==> src/rtl/bus_timing_if.sv <==
// bus_timing_if -- signal bundle between the bus sequencer and its neighbours.
//
// Carries the SPI-bridge request/response handshake, the CPU control inputs
// and the shared RAM/IO bus drive and strobe outputs.
//   slave  : the sequencer (bus_timing) -- takes requests, drives bus/strobes
//   master : the SPI requester / top-level side
`timescale 1ns/1ps
interface bus_timing_if;
  // SPI-bridge handshake
  logic        spi_valid_i;
  logic        spi_we_i;
  logic [16:0] spi_addr_i;
  logic [7:0]  spi_wr_data_i;
  logic [7:0]  spi_rd_data_o;
  logic        spi_done_o;
  // CPU control and system bus
  logic        cpu_halt_i;
  logic        bus_rw_ni;
  logic [7:0]  bus_data_i;
  logic [16:0] bus_addr_o;
  logic        bus_addr_oe;
  logic [7:0]  bus_data_o;
  logic        bus_data_oe;
  logic        bus_rw_no;
  logic        bus_rw_noe;
  logic        clk_cpu_o;
  logic        cpu_en_o;
  logic        cpu_ready_o;
  logic        ram_oe_no;
  logic        ram_we_no;

  modport slave (
    input  spi_valid_i, spi_we_i, spi_addr_i, spi_wr_data_i,
           cpu_halt_i, bus_rw_ni, bus_data_i,
    output spi_rd_data_o, spi_done_o,
           bus_addr_o, bus_addr_oe, bus_data_o, bus_data_oe,
           bus_rw_no, bus_rw_noe, clk_cpu_o, cpu_en_o, cpu_ready_o,
           ram_oe_no, ram_we_no
  );

  modport master (
    output spi_valid_i, spi_we_i, spi_addr_i, spi_wr_data_i,
           cpu_halt_i, bus_rw_ni, bus_data_i,
    input  spi_rd_data_o, spi_done_o,
           bus_addr_o, bus_addr_oe, bus_data_o, bus_data_oe,
           bus_rw_no, bus_rw_noe, clk_cpu_o, cpu_en_o, cpu_ready_o,
           ram_oe_no, ram_we_no
  );
endinterface

==> src/rtl/bus_timing.sv <==
// bus_timing -- PET clone system bus sequencer.
//
// Splits clk_16_i into 16-cycle frames (1 MHz CPU phi0). Phases 0..7 (phi1)
// carry at most one SPI-bridge access; phases 8..15 (phi2) belong to the 6502.
// Every output is a flop: the combinational block computes what each output
// must be in the *next* phase and the flops present it for that whole cycle.
//
// Ports:
//   clk_16_i : 16 MHz system clock
//   reset_ni : asynchronous active-low reset
//   bus      : bus_timing_if.slave -- SPI handshake, CPU halt/R/W inputs,
//              bus address/data/R/W drive with enables, phi0, BE, RDY and
//              active-low RAM strobes
`timescale 1ns/1ps
module bus_timing (
  input  logic         clk_16_i,
  input  logic         reset_ni,
  bus_timing_if.slave  bus
);

  // What the current phi1 slot is doing; fixed for the whole frame once
  // granted at the phase 15 -> 0 edge.
  typedef enum logic [1:0] {
    SLOT_IDLE,
    SLOT_READ,
    SLOT_WRITE
  } slot_t;

  logic [3:0] phase;
  slot_t      slot_q;
  logic       cpu_rw_q;    // CPU R/W registered at the end of phase 8

  // Next-cycle view of state and outputs
  logic [3:0] phase_nxt;
  slot_t      slot_nxt;
  logic       cpu_rw_nxt;
  logic       clk_cpu_d, cpu_en_d, addr_oe_d, data_oe_d, rw_noe_d, rw_no_d;
  logic       ram_oe_nd, ram_we_nd, done_d;

  // NOTE: every signal written here gets a default first, so no path through
  // the block leaves a value unassigned and no latch is inferred.
  always_comb begin
    phase_nxt  = phase + 4'd1;
    slot_nxt   = slot_q;
    cpu_rw_nxt = cpu_rw_q;
    if (phase == 4'd15) begin
      if (!bus.spi_valid_i)  slot_nxt = SLOT_IDLE;
      else if (bus.spi_we_i) slot_nxt = SLOT_WRITE;
      else                   slot_nxt = SLOT_READ;
    end
    if (phase == 4'd8) cpu_rw_nxt = bus.bus_rw_ni;

    clk_cpu_d = phase_nxt[3];
    cpu_en_d  = 1'b1;
    addr_oe_d = 1'b0;
    data_oe_d = 1'b0;
    rw_noe_d  = 1'b0;
    rw_no_d   = 1'b1;
    ram_oe_nd = 1'b1;
    ram_we_nd = 1'b1;
    done_d    = 1'b0;

    if (phase_nxt[3]) begin
      // phi2: CPU owns the bus; only the RAM strobes are ours.
      ram_oe_nd = !(cpu_rw_nxt && (phase_nxt >= 4'd9));
      ram_we_nd = !(!cpu_rw_nxt && (phase_nxt inside {[4'd10:4'd14]}));
    end else if (slot_nxt != SLOT_IDLE) begin
      // SPI phi1: CPU tri-stated for all of 0..7; our drivers only in 1..6 so
      // phases 0 and 7 are dead time around the BE transitions.
      cpu_en_d  = 1'b0;
      addr_oe_d = phase_nxt inside {[4'd1:4'd6]};
      rw_noe_d  = addr_oe_d;
      rw_no_d   = !(addr_oe_d && (slot_nxt == SLOT_WRITE));
      if (slot_nxt == SLOT_WRITE) begin
        data_oe_d = phase_nxt inside {[4'd2:4'd5]};
        ram_we_nd = !(phase_nxt inside {[4'd3:4'd5]});
      end else begin
        ram_oe_nd = !(phase_nxt inside {[4'd2:4'd6]});
      end
      done_d = (phase_nxt == 4'd7);
    end
  end

  // NOTE: sequential state uses non-blocking assignments only, so every flop
  // samples the pre-edge values regardless of statement order.
  always_ff @(posedge clk_16_i or negedge reset_ni) begin
    if (!reset_ni) begin
      phase             <= 4'd0;
      slot_q            <= SLOT_IDLE;
      cpu_rw_q          <= 1'b1;
      bus.clk_cpu_o     <= 1'b0;
      bus.cpu_en_o      <= 1'b0;
      bus.cpu_ready_o   <= 1'b0;
      bus.ram_oe_no     <= 1'b1;
      bus.ram_we_no     <= 1'b1;
      bus.bus_addr_oe   <= 1'b0;
      bus.bus_data_oe   <= 1'b0;
      bus.bus_rw_noe    <= 1'b0;
      bus.bus_rw_no     <= 1'b1;
      bus.bus_addr_o    <= '0;
      bus.bus_data_o    <= '0;
      bus.spi_done_o    <= 1'b0;
      bus.spi_rd_data_o <= '0;
    end else begin
      phase    <= phase_nxt;
      slot_q   <= slot_nxt;
      cpu_rw_q <= cpu_rw_nxt;

      // Frame boundary: latch SPI attributes and the halt request. RDY can
      // therefore only move at 15 -> 0, never inside phi2.
      if (phase == 4'd15) begin
        bus.cpu_ready_o <= !bus.cpu_halt_i;
        if (bus.spi_valid_i) begin
          bus.bus_addr_o <= bus.spi_addr_i;
          bus.bus_data_o <= bus.spi_wr_data_i;
        end
      end

      // Read data is taken at the end of phase 5, one cycle before OE lifts.
      if (phase == 4'd5 && slot_q == SLOT_READ)
        bus.spi_rd_data_o <= bus.bus_data_i;

      bus.clk_cpu_o   <= clk_cpu_d;
      bus.cpu_en_o    <= cpu_en_d;
      bus.ram_oe_no   <= ram_oe_nd;
      bus.ram_we_no   <= ram_we_nd;
      bus.bus_addr_oe <= addr_oe_d;
      bus.bus_data_oe <= data_oe_d;
      bus.bus_rw_noe  <= rw_noe_d;
      bus.bus_rw_no   <= rw_no_d;
      bus.spi_done_o  <= done_d;
    end
  end

endmodule
==> src/flat_wrapper.sv <==
// flat-port wrapper written by rule: the top's interface ports become plain ports
module bus_timing_flat 
  (clk_16_i, reset_ni, bus_spi_valid_i, bus_spi_we_i, bus_spi_addr_i, bus_spi_wr_data_i, bus_cpu_halt_i, bus_bus_rw_ni, bus_bus_data_i, bus_spi_rd_data_o, bus_spi_done_o, bus_bus_addr_o, bus_bus_addr_oe, bus_bus_data_o, bus_bus_data_oe, bus_bus_rw_no, bus_bus_rw_noe, bus_clk_cpu_o, bus_cpu_en_o, bus_cpu_ready_o, bus_ram_oe_no, bus_ram_we_no);
  bus_timing_if bus_i ();
  input  logic clk_16_i;
  input  logic reset_ni;
  input wire logic [$bits(bus_i.spi_valid_i)-1:0] bus_spi_valid_i;
  input wire logic [$bits(bus_i.spi_we_i)-1:0] bus_spi_we_i;
  input wire logic [$bits(bus_i.spi_addr_i)-1:0] bus_spi_addr_i;
  input wire logic [$bits(bus_i.spi_wr_data_i)-1:0] bus_spi_wr_data_i;
  input wire logic [$bits(bus_i.cpu_halt_i)-1:0] bus_cpu_halt_i;
  input wire logic [$bits(bus_i.bus_rw_ni)-1:0] bus_bus_rw_ni;
  input wire logic [$bits(bus_i.bus_data_i)-1:0] bus_bus_data_i;
  output wire logic [$bits(bus_i.spi_rd_data_o)-1:0] bus_spi_rd_data_o;
  output wire logic [$bits(bus_i.spi_done_o)-1:0] bus_spi_done_o;
  output wire logic [$bits(bus_i.bus_addr_o)-1:0] bus_bus_addr_o;
  output wire logic [$bits(bus_i.bus_addr_oe)-1:0] bus_bus_addr_oe;
  output wire logic [$bits(bus_i.bus_data_o)-1:0] bus_bus_data_o;
  output wire logic [$bits(bus_i.bus_data_oe)-1:0] bus_bus_data_oe;
  output wire logic [$bits(bus_i.bus_rw_no)-1:0] bus_bus_rw_no;
  output wire logic [$bits(bus_i.bus_rw_noe)-1:0] bus_bus_rw_noe;
  output wire logic [$bits(bus_i.clk_cpu_o)-1:0] bus_clk_cpu_o;
  output wire logic [$bits(bus_i.cpu_en_o)-1:0] bus_cpu_en_o;
  output wire logic [$bits(bus_i.cpu_ready_o)-1:0] bus_cpu_ready_o;
  output wire logic [$bits(bus_i.ram_oe_no)-1:0] bus_ram_oe_no;
  output wire logic [$bits(bus_i.ram_we_no)-1:0] bus_ram_we_no;
  assign bus_i.spi_valid_i = bus_spi_valid_i;
  assign bus_i.spi_we_i = bus_spi_we_i;
  assign bus_i.spi_addr_i = bus_spi_addr_i;
  assign bus_i.spi_wr_data_i = bus_spi_wr_data_i;
  assign bus_i.cpu_halt_i = bus_cpu_halt_i;
  assign bus_i.bus_rw_ni = bus_bus_rw_ni;
  assign bus_i.bus_data_i = bus_bus_data_i;
  assign bus_spi_rd_data_o = bus_i.spi_rd_data_o;
  assign bus_spi_done_o = bus_i.spi_done_o;
  assign bus_bus_addr_o = bus_i.bus_addr_o;
  assign bus_bus_addr_oe = bus_i.bus_addr_oe;
  assign bus_bus_data_o = bus_i.bus_data_o;
  assign bus_bus_data_oe = bus_i.bus_data_oe;
  assign bus_bus_rw_no = bus_i.bus_rw_no;
  assign bus_bus_rw_noe = bus_i.bus_rw_noe;
  assign bus_clk_cpu_o = bus_i.clk_cpu_o;
  assign bus_cpu_en_o = bus_i.cpu_en_o;
  assign bus_cpu_ready_o = bus_i.cpu_ready_o;
  assign bus_ram_oe_no = bus_i.ram_oe_no;
  assign bus_ram_we_no = bus_i.ram_we_no;
  bus_timing u_core (.clk_16_i(clk_16_i), .reset_ni(reset_ni), .bus(bus_i));
endmodule
==> config.mk <==
export PLATFORM = ihp-sg13g2
export DESIGN_NAME = bus_timing_flat
export DESIGN_NICKNAME = d
export VERILOG_FILES = /design/src/rtl/bus_timing_if.sv /design/src/rtl/bus_timing.sv /design/src/flat_wrapper.sv
export SDC_FILE = /design/constraint.sdc
export NUM_CORES = 1
export LEC_CHECK = 0
export BUFFER_PORTS_ARGS = -buffer_cell sg13g2_buf_4
export CORE_UTILIZATION = 50
export CTS_BUF_LIST = sg13g2_buf_4 sg13g2_buf_8
export DETAILED_ROUTE_END_ITERATION = 10
export GPL_TIMING_DRIVEN = 0
export PLACE_DENSITY = 0.85
export SKIP_CTS_REPAIR_TIMING = 1
export SKIP_LAST_GASP = 1
export SYNTH_ARGS = -nofsm -noshare
export SYNTH_HDL_FRONTEND = slang
export SYNTH_SLANG_ARGS = --single-unit
==> constraint.sdc <==
create_clock -name clk_16_i -period 1.2 [get_ports clk_16_i]
set_input_delay 0 -clock clk_16_i [delete_from_list [all_inputs] [get_ports clk_16_i]]
set_output_delay 0 -clock clk_16_i [all_outputs]
set_load 0.01 [all_outputs]
==> results of run 1 <==
[power groups by stage]
stage	sequential, mW	combinational [mW]	clock, mW
detailed placement	2.33	0.328	0
global placement	2.32	0.316	0
global route	2.32	0.442	0.685
floorplan	2.34	0.0626	0
CTS	2.30	0.330	0.608
finish	2.31	0.416	0.624
[critical path: stages (launching register included)]
cell and delay [ns]:
dfrbpq_2 0.21, buf_8 0.08, buf_8 0.07, nand4_1 0.11
buf_4 0.12, nor2_2 0.08, buf_8 0.09, buf_8 0.08
a22oi_1 0.10, o21ai_1 0.14
[routing by layer]
layer / up-vias / share of wire / GRT usage
Metal5: - / 0 / 0
Metal4: 0 / 0.045 / 0.00133
Metal3: 68 / 0.42 / 0.111
Metal2: 880 / 0.54 / 0.177
Metal1: 812 / - / -
[final timing paths]
kind	to	slack, ns	cells after the start
min in group asynchronous	u_core.bus.bus_data_o[4]	0.22	2
max in group asynchronous	u_core.slot_q[0]	0.79	3
worst max register to register	u_core.bus.ram_we_no	-0.03	9
worst min register to register	u_core.bus.cpu_ready_o	0.31	2
worst max-delay path	u_core.bus.ram_we_no	-0.03	9
worst min-delay path	u_core.slot_q[0]	0.04	4
[synth_stat cells, types with 2 or more instances]
cell type  instances  area (sq um)
nor3_1             4          36.3
nor2_1             2          14.5
buf_4              2          29.0
buf_1              2          14.5
xnor2_1            2          29.0
a22oi_1            2          21.7
buf_8              4          94.3
nand2_1            9          65.3
mux2_1            33           599
nand4_1            2          21.8
a21oi_1            3          27.2
and2_1             2          18.1
o21ai_1            7          63.5
inv_1              9          49.0
dfrbpq_1          48          2350
[state kept, by name (all words and copies together) (netlist names)]
signal,flops
u_core.bus.cpu_ready_o,1
u_core.bus.bus_rw_no,1
u_core.bus.cpu_en_o,1
u_core.bus.spi_done_o,1
u_core.bus.bus_addr_oe,1
u_core.slot_q,2
u_core.bus.bus_addr_o,17
u_core.bus.bus_data_o,8
u_core.bus.spi_rd_data_o,8
u_core.bus.bus_data_oe,1
u_core.bus.ram_we_no,1
u_core.bus.clk_cpu_o,1
u_core.bus.ram_oe_no,1
u_core.cpu_rw_q,1
u_core.phase,3
[logic make-up (layout without fill, tap and decap cells)]
kind of cell	Yosys count	count (layout)	share of synthesized area
AND/OR/NAND/NOR	25	25	0.0654
AO/OA/AOI/OAI	14	14	0.0393
flip-flops	48	48	0.662
multiplexers	33	33	0.169
XOR/XNOR	3	3	0.0123
buffers and inverters	17	162	0.0526
[layout make-up]
type | instances | area [sq um] | area share
Multi-Input combinational cell | 75 | 1010 | 0.177
Buffer | 7 | 123 | 0.0216
Sequential cell | 48 | 2360 | 0.411
Clock buffer | 9 | 131 | 0.0228
Inverter | 9 | 49.0 | 0.00856
Timing Repair Buffer | 137 | 2050 | 0.358
==> flow_metrics.py, run 1 <==
metrics = {
    "status": {
        "status": "complete, but fails checks",
        "violations": "setup timing",
    },
    "timing": {
        "hold_violations": 0,
        "period_share": 1.02,
        "slew_violations": 0,
        "fmax_mhz": 814,
        "drv_fanout": 0,
        "fin_worst_skew_ns": 0.00578,
        "setup_viol": 3,
        "holdWs_ns": 0.0404,
        "period_needed_ns": 1.23,
        "maxSlewHeadroom": 0.880,
        "fin_setup_tns_ns": -0.0351,
        "worst_pin_slew_ns": 0.301,
        "layout_setup_ws_ns": -0.0289,
    },
    "place": {
        "place_ws_ns": -0.395,
        "portBuffers": 81,
        "dp.cells": 235,
        "hpwl_mm": 5.91,
        "gp_congestion": 0.526,
        "placed_area_sq_um": 4830,
    },
    "worst_setup_path": {
        "crit_path_start_kind": "flop",
        "worst_setup_path_end_kind": "flop",
        "regToRegStartpoint": "u_core.bus.clk_cpu_o",
        "startpoint": "u_core.bus.clk_cpu_o",
        "critPathMaxFanout": 8,
        "cp.required_ns": 1.29,
        "critical_path_class": "flop to flop",
        "crit_arrival_ns": 1.32,
    },
    "detailed_routing": {
        "drt_first_pass_iters": 4,
        "routedLengthmetal2_mm": 5.32,
        "metal3_length_mm": 4.09,
        "drcViolationCount": 0,
        "metal4_wirelength_um": 441,
        "vias": 1760,
        "ant_nets": 0,
        "wl_mm": 9.84,
        "vias_per_cell": 6.18,
        "drt_iter0_drc": 158,
        "routedWlPerCell_um": 34.5,
    },
    "die": {
        "io_pins": 82,
        "start_util": 0.533,
        "core.rowCount": 21,
        "fp.dieArea_sq_um": 14200,
        "tapCellCount": 0,
        "die_h_um": 119,
        "core_sq_um": 6670,
        "die_x_um": 119,
    },
    "cts": {
        "root_buffer": "buf_4",
        "clk_path_buf_depth": 2,
        "clock_latency_ns": 0.23,
        "path_clk_slew_ns": 0.05,
        "cts_tree": "done",
        "cts_made_buffers": 9,
        "clock_sinks": 48,
        "cts_max_level": 3,
    },
    "yosys": {
        "synthCells": 140,
        "syn-mean-instance-area_sq_um": 25.4,
        "synth_seq_cells": 48,
        "synth_nets": 179,
        "yosysWarnings": 1,
        "synth_cell_types": 24,
        "synthFlopType": "dfrbpq_1",
        "syn_area_sq_um": 3550,
        "ys_seq_area_frac": 0.662,
    },
    "power_and_ir_drop": {
        "ir_drop_mv": 4.28,
        "p_int_mw": 2.81,
        "p_clk_frac": 0.186,
        "switching_share": 0.160,
        "p_comb_frac": 0.124,
        "p_switching_uw": 537,
        "p_leak_nw": 136,
        "cellPowerDensity_nw_per_um2": 585,
        "pwr-share-seq": 0.690,
        "power_mw": 3.35,
    },
    "global_route": {
        "track_usage": 0.0705,
        "grt_pass1_vias": 1546,
        "grt_pass1_wl_mm": 10.9,
        "grt-ovfl-total": 0,
        "antenna_found_initial": 0,
        "grt_max_degree": 9,
    },
    "layout": {
        "final_cell_mix": "buf_4 (92), dfrbpq_1 (46), dlygate4sd3_1 (36), mux2_1 (33), buf_1 (14)",
        "final_util": 0.859,
        "fin_nets": 326,
        "n_antenna_cell": 0,
        "mostFrequentLayoutCell": "buf_4",
        "fillCellCount": 159,
        "areaGrowthSynthToFinish_pct": 61.1,
        "final_cells": 285,
        "fin_area_sq_um": 5720,
        "drive_gt1_frac": 0.375,
    },
    "worst_hold_path": {
        "hold_class": "input port to flop",
        "hp-start": "bus_spi_valid_i",
    },
    "job": {
        "max_cap_violations": 0,
    },
}
Note: power is estimated with default switching activity, not from simulation.
==> run 2: changes to the inputs <==
Settings changed: CORE_MARGIN set to 25.
==> run 2 against run 1 <==
Against the previous run:
- the flow finishes with violations (hold timing, setup timing)
- sequential cell count unchanged
- clock-buffer cell count unchanged
- critical path type unchanged
- highest routed layer is now Metal5
- critical endpoint is now u_core.bus.bus_addr_o[8]
- via count is 5.7% lower
- clock power shrank 2%
- largest power group unchanged
==> flow_metrics.py, run 2 (synthesis results as in run 1) <==
metrics = {
    "status": {
        "status": "complete, but fails checks",
        "violations": "hold timing, setup timing",
    },
    "timing": {
        "period_share": 1.00,
        "worst_pin_slew_ns": 0.255,
        "slew_violations": 0,
        "fin_worst_skew_ns": 0.00319,
        "drv_fanout": 0,
        "fmax_mhz": 831,
        "period_needed_ns": 1.20,
        "holdWs_ns": -0.000850,
        "maxSlewHeadroom": 0.898,
        "hold_violations": 1,
        "setup_viol": 1,
        "layout_setup_ws_ns": -0.00370,
    },
    "worst_setup_path": {
        "crit_end": "u_core.bus.bus_addr_o[8]",
        "regToRegStartpoint": "u_core.phase[1]",
        "critical_path.top_delay_family": "buffers and inverters",
        "worst_path_most_repeated_cell": "buf_16",
        "cp.required_ns": 1.31,
        "critPathBufInv": 5,
        "worstPathCellList": "buf_16, nand4_1, buf_2, nor2_2, buf_8, buf_16, buf_16, mux2_1",
        "critical_path_class": "flop to flop",
        "startpoint": "u_core.phase[1]",
        "crit_slowest_cell": "dfrbpq_2",
        "critical_path_cell_count": 8,
        "crit_path_start_kind": "flop",
        "r2r-end": "u_core.bus.bus_addr_o[8]",
        "r2r_slack_ns": -0.004,
        "critPathMaxFanout": 8,
        "slowest_delay_ns": 0.22,
        "reg2regPathDepth": 8,
        "crit_arrival_ns": 1.31,
        "worst_setup_path_end_kind": "flop",
    },
    "worst_hold_path": {
        "hold_class": "input port to flop",
        "min_path_cells": 3,
    },
    "layout": {
        "reg_top3": "u_core.bus.bus_addr_o (17), u_core.bus.bus_data_o (8), u_core.bus.spi_rd_data_o (8)",
        "largest-register": "u_core.bus.bus_addr_o",
        "areaGrowthSynthToFinish_pct": 60.7,
        "mostFrequentLayoutCell": "buf_4",
        "drive_gt1_frac": 0.378,
        "fin_nets": 324,
        "largest_reg_flops": 17,
        "final_cell_mix": "buf_4 (91), dfrbpq_1 (44), dlygate4sd3_1 (35), mux2_1 (33), buf_1 (15)",
        "fin_area_sq_um": 5710,
        "n_antenna_cell": 0,
    },
    "die": {
        "core.rowCount": 21,
        "die_h_um": 134,
        "tapCellCount": 0,
        "io_pins": 82,
        "core_sq_um": 6630,
        "die_x_um": 134,
        "start_util": 0.536,
        "fp.dieArea_sq_um": 18000,
    },
    "place": {
        "hpwl_mm": 6.77,
        "portBuffers": 81,
        "placed_area_sq_um": 4840,
        "gp_congestion": 0.584,
    },
    "cts": {
        "cts_tree": "done",
        "cts_made_buffers": 9,
        "clk_path_buf_depth": 2,
        "path_clk_slew_ns": 0.05,
        "clock_latency_ns": 0.22,
        "root_buffer": "buf_4",
        "cts_max_level": 3,
        "clock_sinks": 48,
    },
    "detailed_routing": {
        "drt_iter0_drc": 159,
        "metal4_wirelength_um": 415,
        "metal3_length_mm": 4.12,
        "routedWlPerCell_um": 36.0,
        "wl_mm": 10.2,
        "drt_first_pass_iters": 4,
        "vias_per_cell": 5.87,
        "vias": 1660,
        "drcViolationCount": 0,
        "ant_nets": 0,
        "routedLengthmetal2_mm": 5.64,
    },
    "power_and_ir_drop": {
        "ir_drop_mv": 6.87,
        "power_mw": 3.34,
        "p_leak_nw": 130,
        "cellPowerDensity_nw_per_um2": 585,
    },
    "job": {
        "max_cap_violations": 0,
    },
    "global_route": {
        "grt_pass1_vias": 1497,
        "grt_pass1_wl_mm": 11.7,
        "antenna_found_initial": 0,
        "track_usage": 0.0621,
        "grt-ovfl-total": 0,
        "grt_max_degree": 9,
    },
}
-- run 2: cell types whose count changed in the layout (fill, tap and decap cells not counted) --
cell	change
buf_1	+1
buf_16	+2
buf_8	-4
dfrbpq_1	-2
buf_2	+1
dfrbpq_2	+2
buf_4	-1
dlygate4sd3_1	-1
-- run 2: worst min path at each step --
stage / start / to / slack, ns
2_1_floorplan: bus_cpu_halt_i / u_core.bus.cpu_ready_o / 0.08
3_3_place_gp: bus_cpu_halt_i / u_core.bus.cpu_ready_o / 0.16
3_5_place_dp: bus_cpu_halt_i / u_core.bus.cpu_ready_o / 0.18
4_1_cts: bus_cpu_halt_i / u_core.bus.cpu_ready_o / -0.08
5_1_grt: bus_bus_rw_ni / u_core.cpu_rw_q / -0.009
6_report: bus_bus_rw_ni / u_core.cpu_rw_q / -0.0008
-- run 2: worst min-delay path: stages --
cell      delay, ns
buf_4          0.07
nor3_1         0.04
nand2b_1       0.08
-- run 2: power breakdown --
group | switching [mW] | internal, mW
Sequential | 0.0471 | 2.26
Combinational | 0.143 | 0.275
Clock | 0.338 | 0.276
Total | 0.528 | 2.81
-- run 2: layout make-up --
class,count,area [sq um]
flip-flops and latches,48,2360
repair buffers,137,2050
multi-input cells,75,1010
fillers,178,920
clock buffers,9,131
plain buffers,5,107
inverters,9,49.0
-- run 2: stage by stage --
step | cells | TNS, ns | setup slack (ns) | utilization
finish | 283 | -0.00370 | -0.00370 | 0.861
global route | 283 | -0.121 | -0.0267 | 0.861
CTS | 245 | -12.34 | -0.472 | 0.749
detailed placement | 236 | -11.63 | -0.443 | 0.730
global placement | 221 | -0.343 | -0.0423 | 0.713
floorplan | 140 | 0 | 0.0623 | -
-- run 2: metal layers --
layer / part of all wire / vias up / track usage
Metal5: 0.0015 / - / 0
Metal4: 0.041 / 4 / 0
Metal3: 0.40 / 54 / 0.0956
Metal2: 0.55 / 793 / 0.160
Metal1: - / 809 / -
==> run 3: changes to the inputs <==
Settings changed: CELL_PAD_IN_SITES_DETAIL_PLACEMENT set to 0, CELL_PAD_IN_SITES_GLOBAL_PLACEMENT set to 1, CORE_UTILIZATION 50 to 41, PLACE_DENSITY 0.85 to 0.86.
==> run 3 against run 2 <==
Against the previous run:
- the flow now finishes without violations
- cell area rose by 2.4%
- wire length down 12%
- non-clock buffer count is 15 higher
- power shrank 0.79%
- first-iteration DRC count decreased by 53%
- global-route usage shrank 1.1 points
- critical path type unchanged
- critical endpoint is now u_core.bus.bus_addr_o[9]
==> flow_metrics.py, run 3 (synthesis results as in run 1) <==
metrics = {
    "die": {
        "core.rowCount": 24,
        "die_x_um": 143,
        "fp.dieArea_sq_um": 20500,
        "start_util": 0.423,
        "tapCellCount": 0,
        "io_pins": 82,
        "core_sq_um": 8400,
        "die_h_um": 143,
    },
    "layout": {
        "areaGrowthSynthToFinish_pct": 64.6,
        "fin_area_sq_um": 5850,
        "n_antenna_cell": 0,
        "mostFrequentLayoutCell": "buf_4",
        "final_util": 0.696,
        "largest_reg_flops": 17,
        "fin_nets": 339,
        "drive_gt1_frac": 0.362,
        "fillCellCount": 347,
        "reg_top3": "u_core.bus.bus_addr_o (17), u_core.bus.bus_data_o (8), u_core.bus.spi_rd_data_o (8)",
        "largest-register": "u_core.bus.bus_addr_o",
        "final_cell_mix": "buf_4 (93), dfrbpq_1 (44), dlygate4sd3_1 (36), mux2_1 (33), buf_1 (28)",
    },
    "worst_setup_path": {
        "worstPathCellList": "buf_8, nand4_1, buf_4, nor2_2, buf_8, buf_16, buf_16, buf_16, mux2_1",
        "critical_path.top_delay_family": "buffers and inverters",
        "reg2regPathDepth": 9,
        "r2r-end": "u_core.bus.bus_addr_o[9]",
        "critPathMaxFanout": 8,
        "worst_path_most_repeated_cell": "buf_16",
        "worst_setup_path_end_kind": "flop",
        "crit_path_start_kind": "flop",
        "regToRegStartpoint": "u_core.bus.clk_cpu_o",
        "critPathBufInv": 6,
        "slowest_delay_ns": 0.21,
        "critical_path_class": "flop to flop",
        "r2r_slack_ns": 0.01,
        "crit_arrival_ns": 1.30,
        "crit_slowest_cell": "dfrbpq_2",
        "cp.required_ns": 1.31,
    },
    "place": {
        "hpwl_mm": 6.30,
        "placed_area_sq_um": 4830,
        "gp_congestion": 0.544,
        "place_ws_ns": -0.761,
        "portBuffers": 81,
    },
    "worst_hold_path": {
        "hp-start": "bus_spi_valid_i",
        "hold_class": "input port to flop",
        "min_path_cells": 4,
        "hold_path_end": "u_core.slot_q[0]",
    },
    "cts": {
        "cts_made_buffers": 9,
        "clk_path_buf_depth": 2,
        "cts_max_level": 3,
        "root_buffer": "buf_4",
        "path_clk_slew_ns": 0.04,
        "clock_sinks": 48,
        "clock_latency_ns": 0.23,
        "cts_tree": "done",
    },
    "timing": {
        "fin_setup_tns_ns": 0,
        "hold_violations": 0,
        "fin_worst_skew_ns": 0.00309,
        "drv_fanout": 0,
        "slew_violations": 0,
        "fmax_mhz": 842,
        "period_needed_ns": 1.19,
        "worst_pin_slew_ns": 0.226,
        "period_share": 0.990,
        "maxSlewHeadroom": 0.910,
        "holdWs_ns": 0.0156,
        "setup_viol": 0,
        "rsz0062_at_grt": "true",
        "layout_setup_ws_ns": 0.0117,
    },
    "power_and_ir_drop": {
        "p_clk_frac": 0.182,
        "ir_drop_mv": 4.19,
        "p_comb_frac": 0.123,
        "p_int_mw": 2.81,
        "p_switching_uw": 500,
        "p_leak_nw": 227,
        "switching_share": 0.151,
        "cellPowerDensity_nw_per_um2": 567,
        "pwr-share-seq": 0.695,
    },
    "global_route": {
        "grt_max_degree": 9,
        "track_usage": 0.0514,
        "grt_pass1_vias": 1422,
        "antenna_found_initial": 0,
        "grt-ovfl-total": 0,
        "grt_pass1_wl_mm": 10.8,
    },
    "detailed_routing": {
        "metal3_length_mm": 3.70,
        "drt_iter0_drc": 75,
        "vias_per_cell": 5.26,
        "routedLengthmetal2_mm": 5.23,
        "vias": 1568,
        "drt_first_pass_iters": 4,
        "metal4_wirelength_um": 40,
        "drcViolationCount": 0,
        "routedWlPerCell_um": 30.1,
        "ant_nets": 0,
        "wl_mm": 8.97,
    },
    "job": {
        "max_cap_violations": 0,
    },
    "status": {
        "status": "finished clean",
    },
}
[run 3: cell types whose count changed in the layout (fill, tap and decap cells not counted)]
cell           change
buf_1             +13
dlygate4sd3_1      +1
buf_16             +1
buf_4              +2
buf_8              -2
[run 3: worst min-delay path: stages]
cell and delay (ns):
buf_4 0.06, inv_1 0.05, nor3_1 0.04, a21o_1 0.07
[run 3: cell type report]
type                    count  area [sq um]  area share
inverters                   9          49.0     0.00838
multi-input cells          75          1010       0.173
plain buffers               5          98.0      0.0168
flip-flops and latches     48          2360       0.403
repair buffers            152          2200       0.376
clock buffers               9           131      0.0223
[run 3: how the worst max path moves through the flow]
stage / from / to / slack, ns / depth (start not counted)
2_1_floorplan: u_core.bus.clk_cpu_o / u_core.bus.bus_addr_o[15] / 0.06 / 6
3_3_place_gp: u_core.phase[2] / u_core.bus.bus_addr_o[15] / -0.06 / 5
3_5_place_dp: u_core.bus.clk_cpu_o / u_core.bus.bus_addr_o[9] / -0.76 / 9
4_1_cts: u_core.bus.clk_cpu_o / u_core.bus.bus_addr_o[9] / -0.77 / 9
5_1_grt: u_core.bus.clk_cpu_o / u_core.bus.bus_addr_o[9] / -0.04 / 9
6_report: u_core.bus.clk_cpu_o / u_core.bus.bus_addr_o[9] / 0.01 / 9
[run 3: metal layers]
metal	vias up	GRT usage	part of all wire
Metal1	839	-	-
Metal2	714	0.130	0.58
Metal3	15	0.0816	0.41
Metal4	0	0	0.0045
Metal5	-	0	0
[run 3: power by group through the flow]
stage | Clock [mW] | Sequential, mW | Combinational (mW)
6_report | 0.603 | 2.30 | 0.408
5_1_grt | 0.673 | 2.31 | 0.438
4_1_cts | 0.612 | 2.30 | 0.334
3_5_place_dp | 0 | 2.33 | 0.332
3_3_place_gp | 0 | 2.32 | 0.322
2_1_floorplan | 0 | 2.34 | 0.0626
[run 3: metrics by stage]
step	std cells	total power, mW
2_1_floorplan	140	2.40
3_3_place_gp	221	2.64
3_5_place_dp	235	2.66
4_1_cts	244	3.25
5_1_grt	298	3.42
6_report	298	3.32
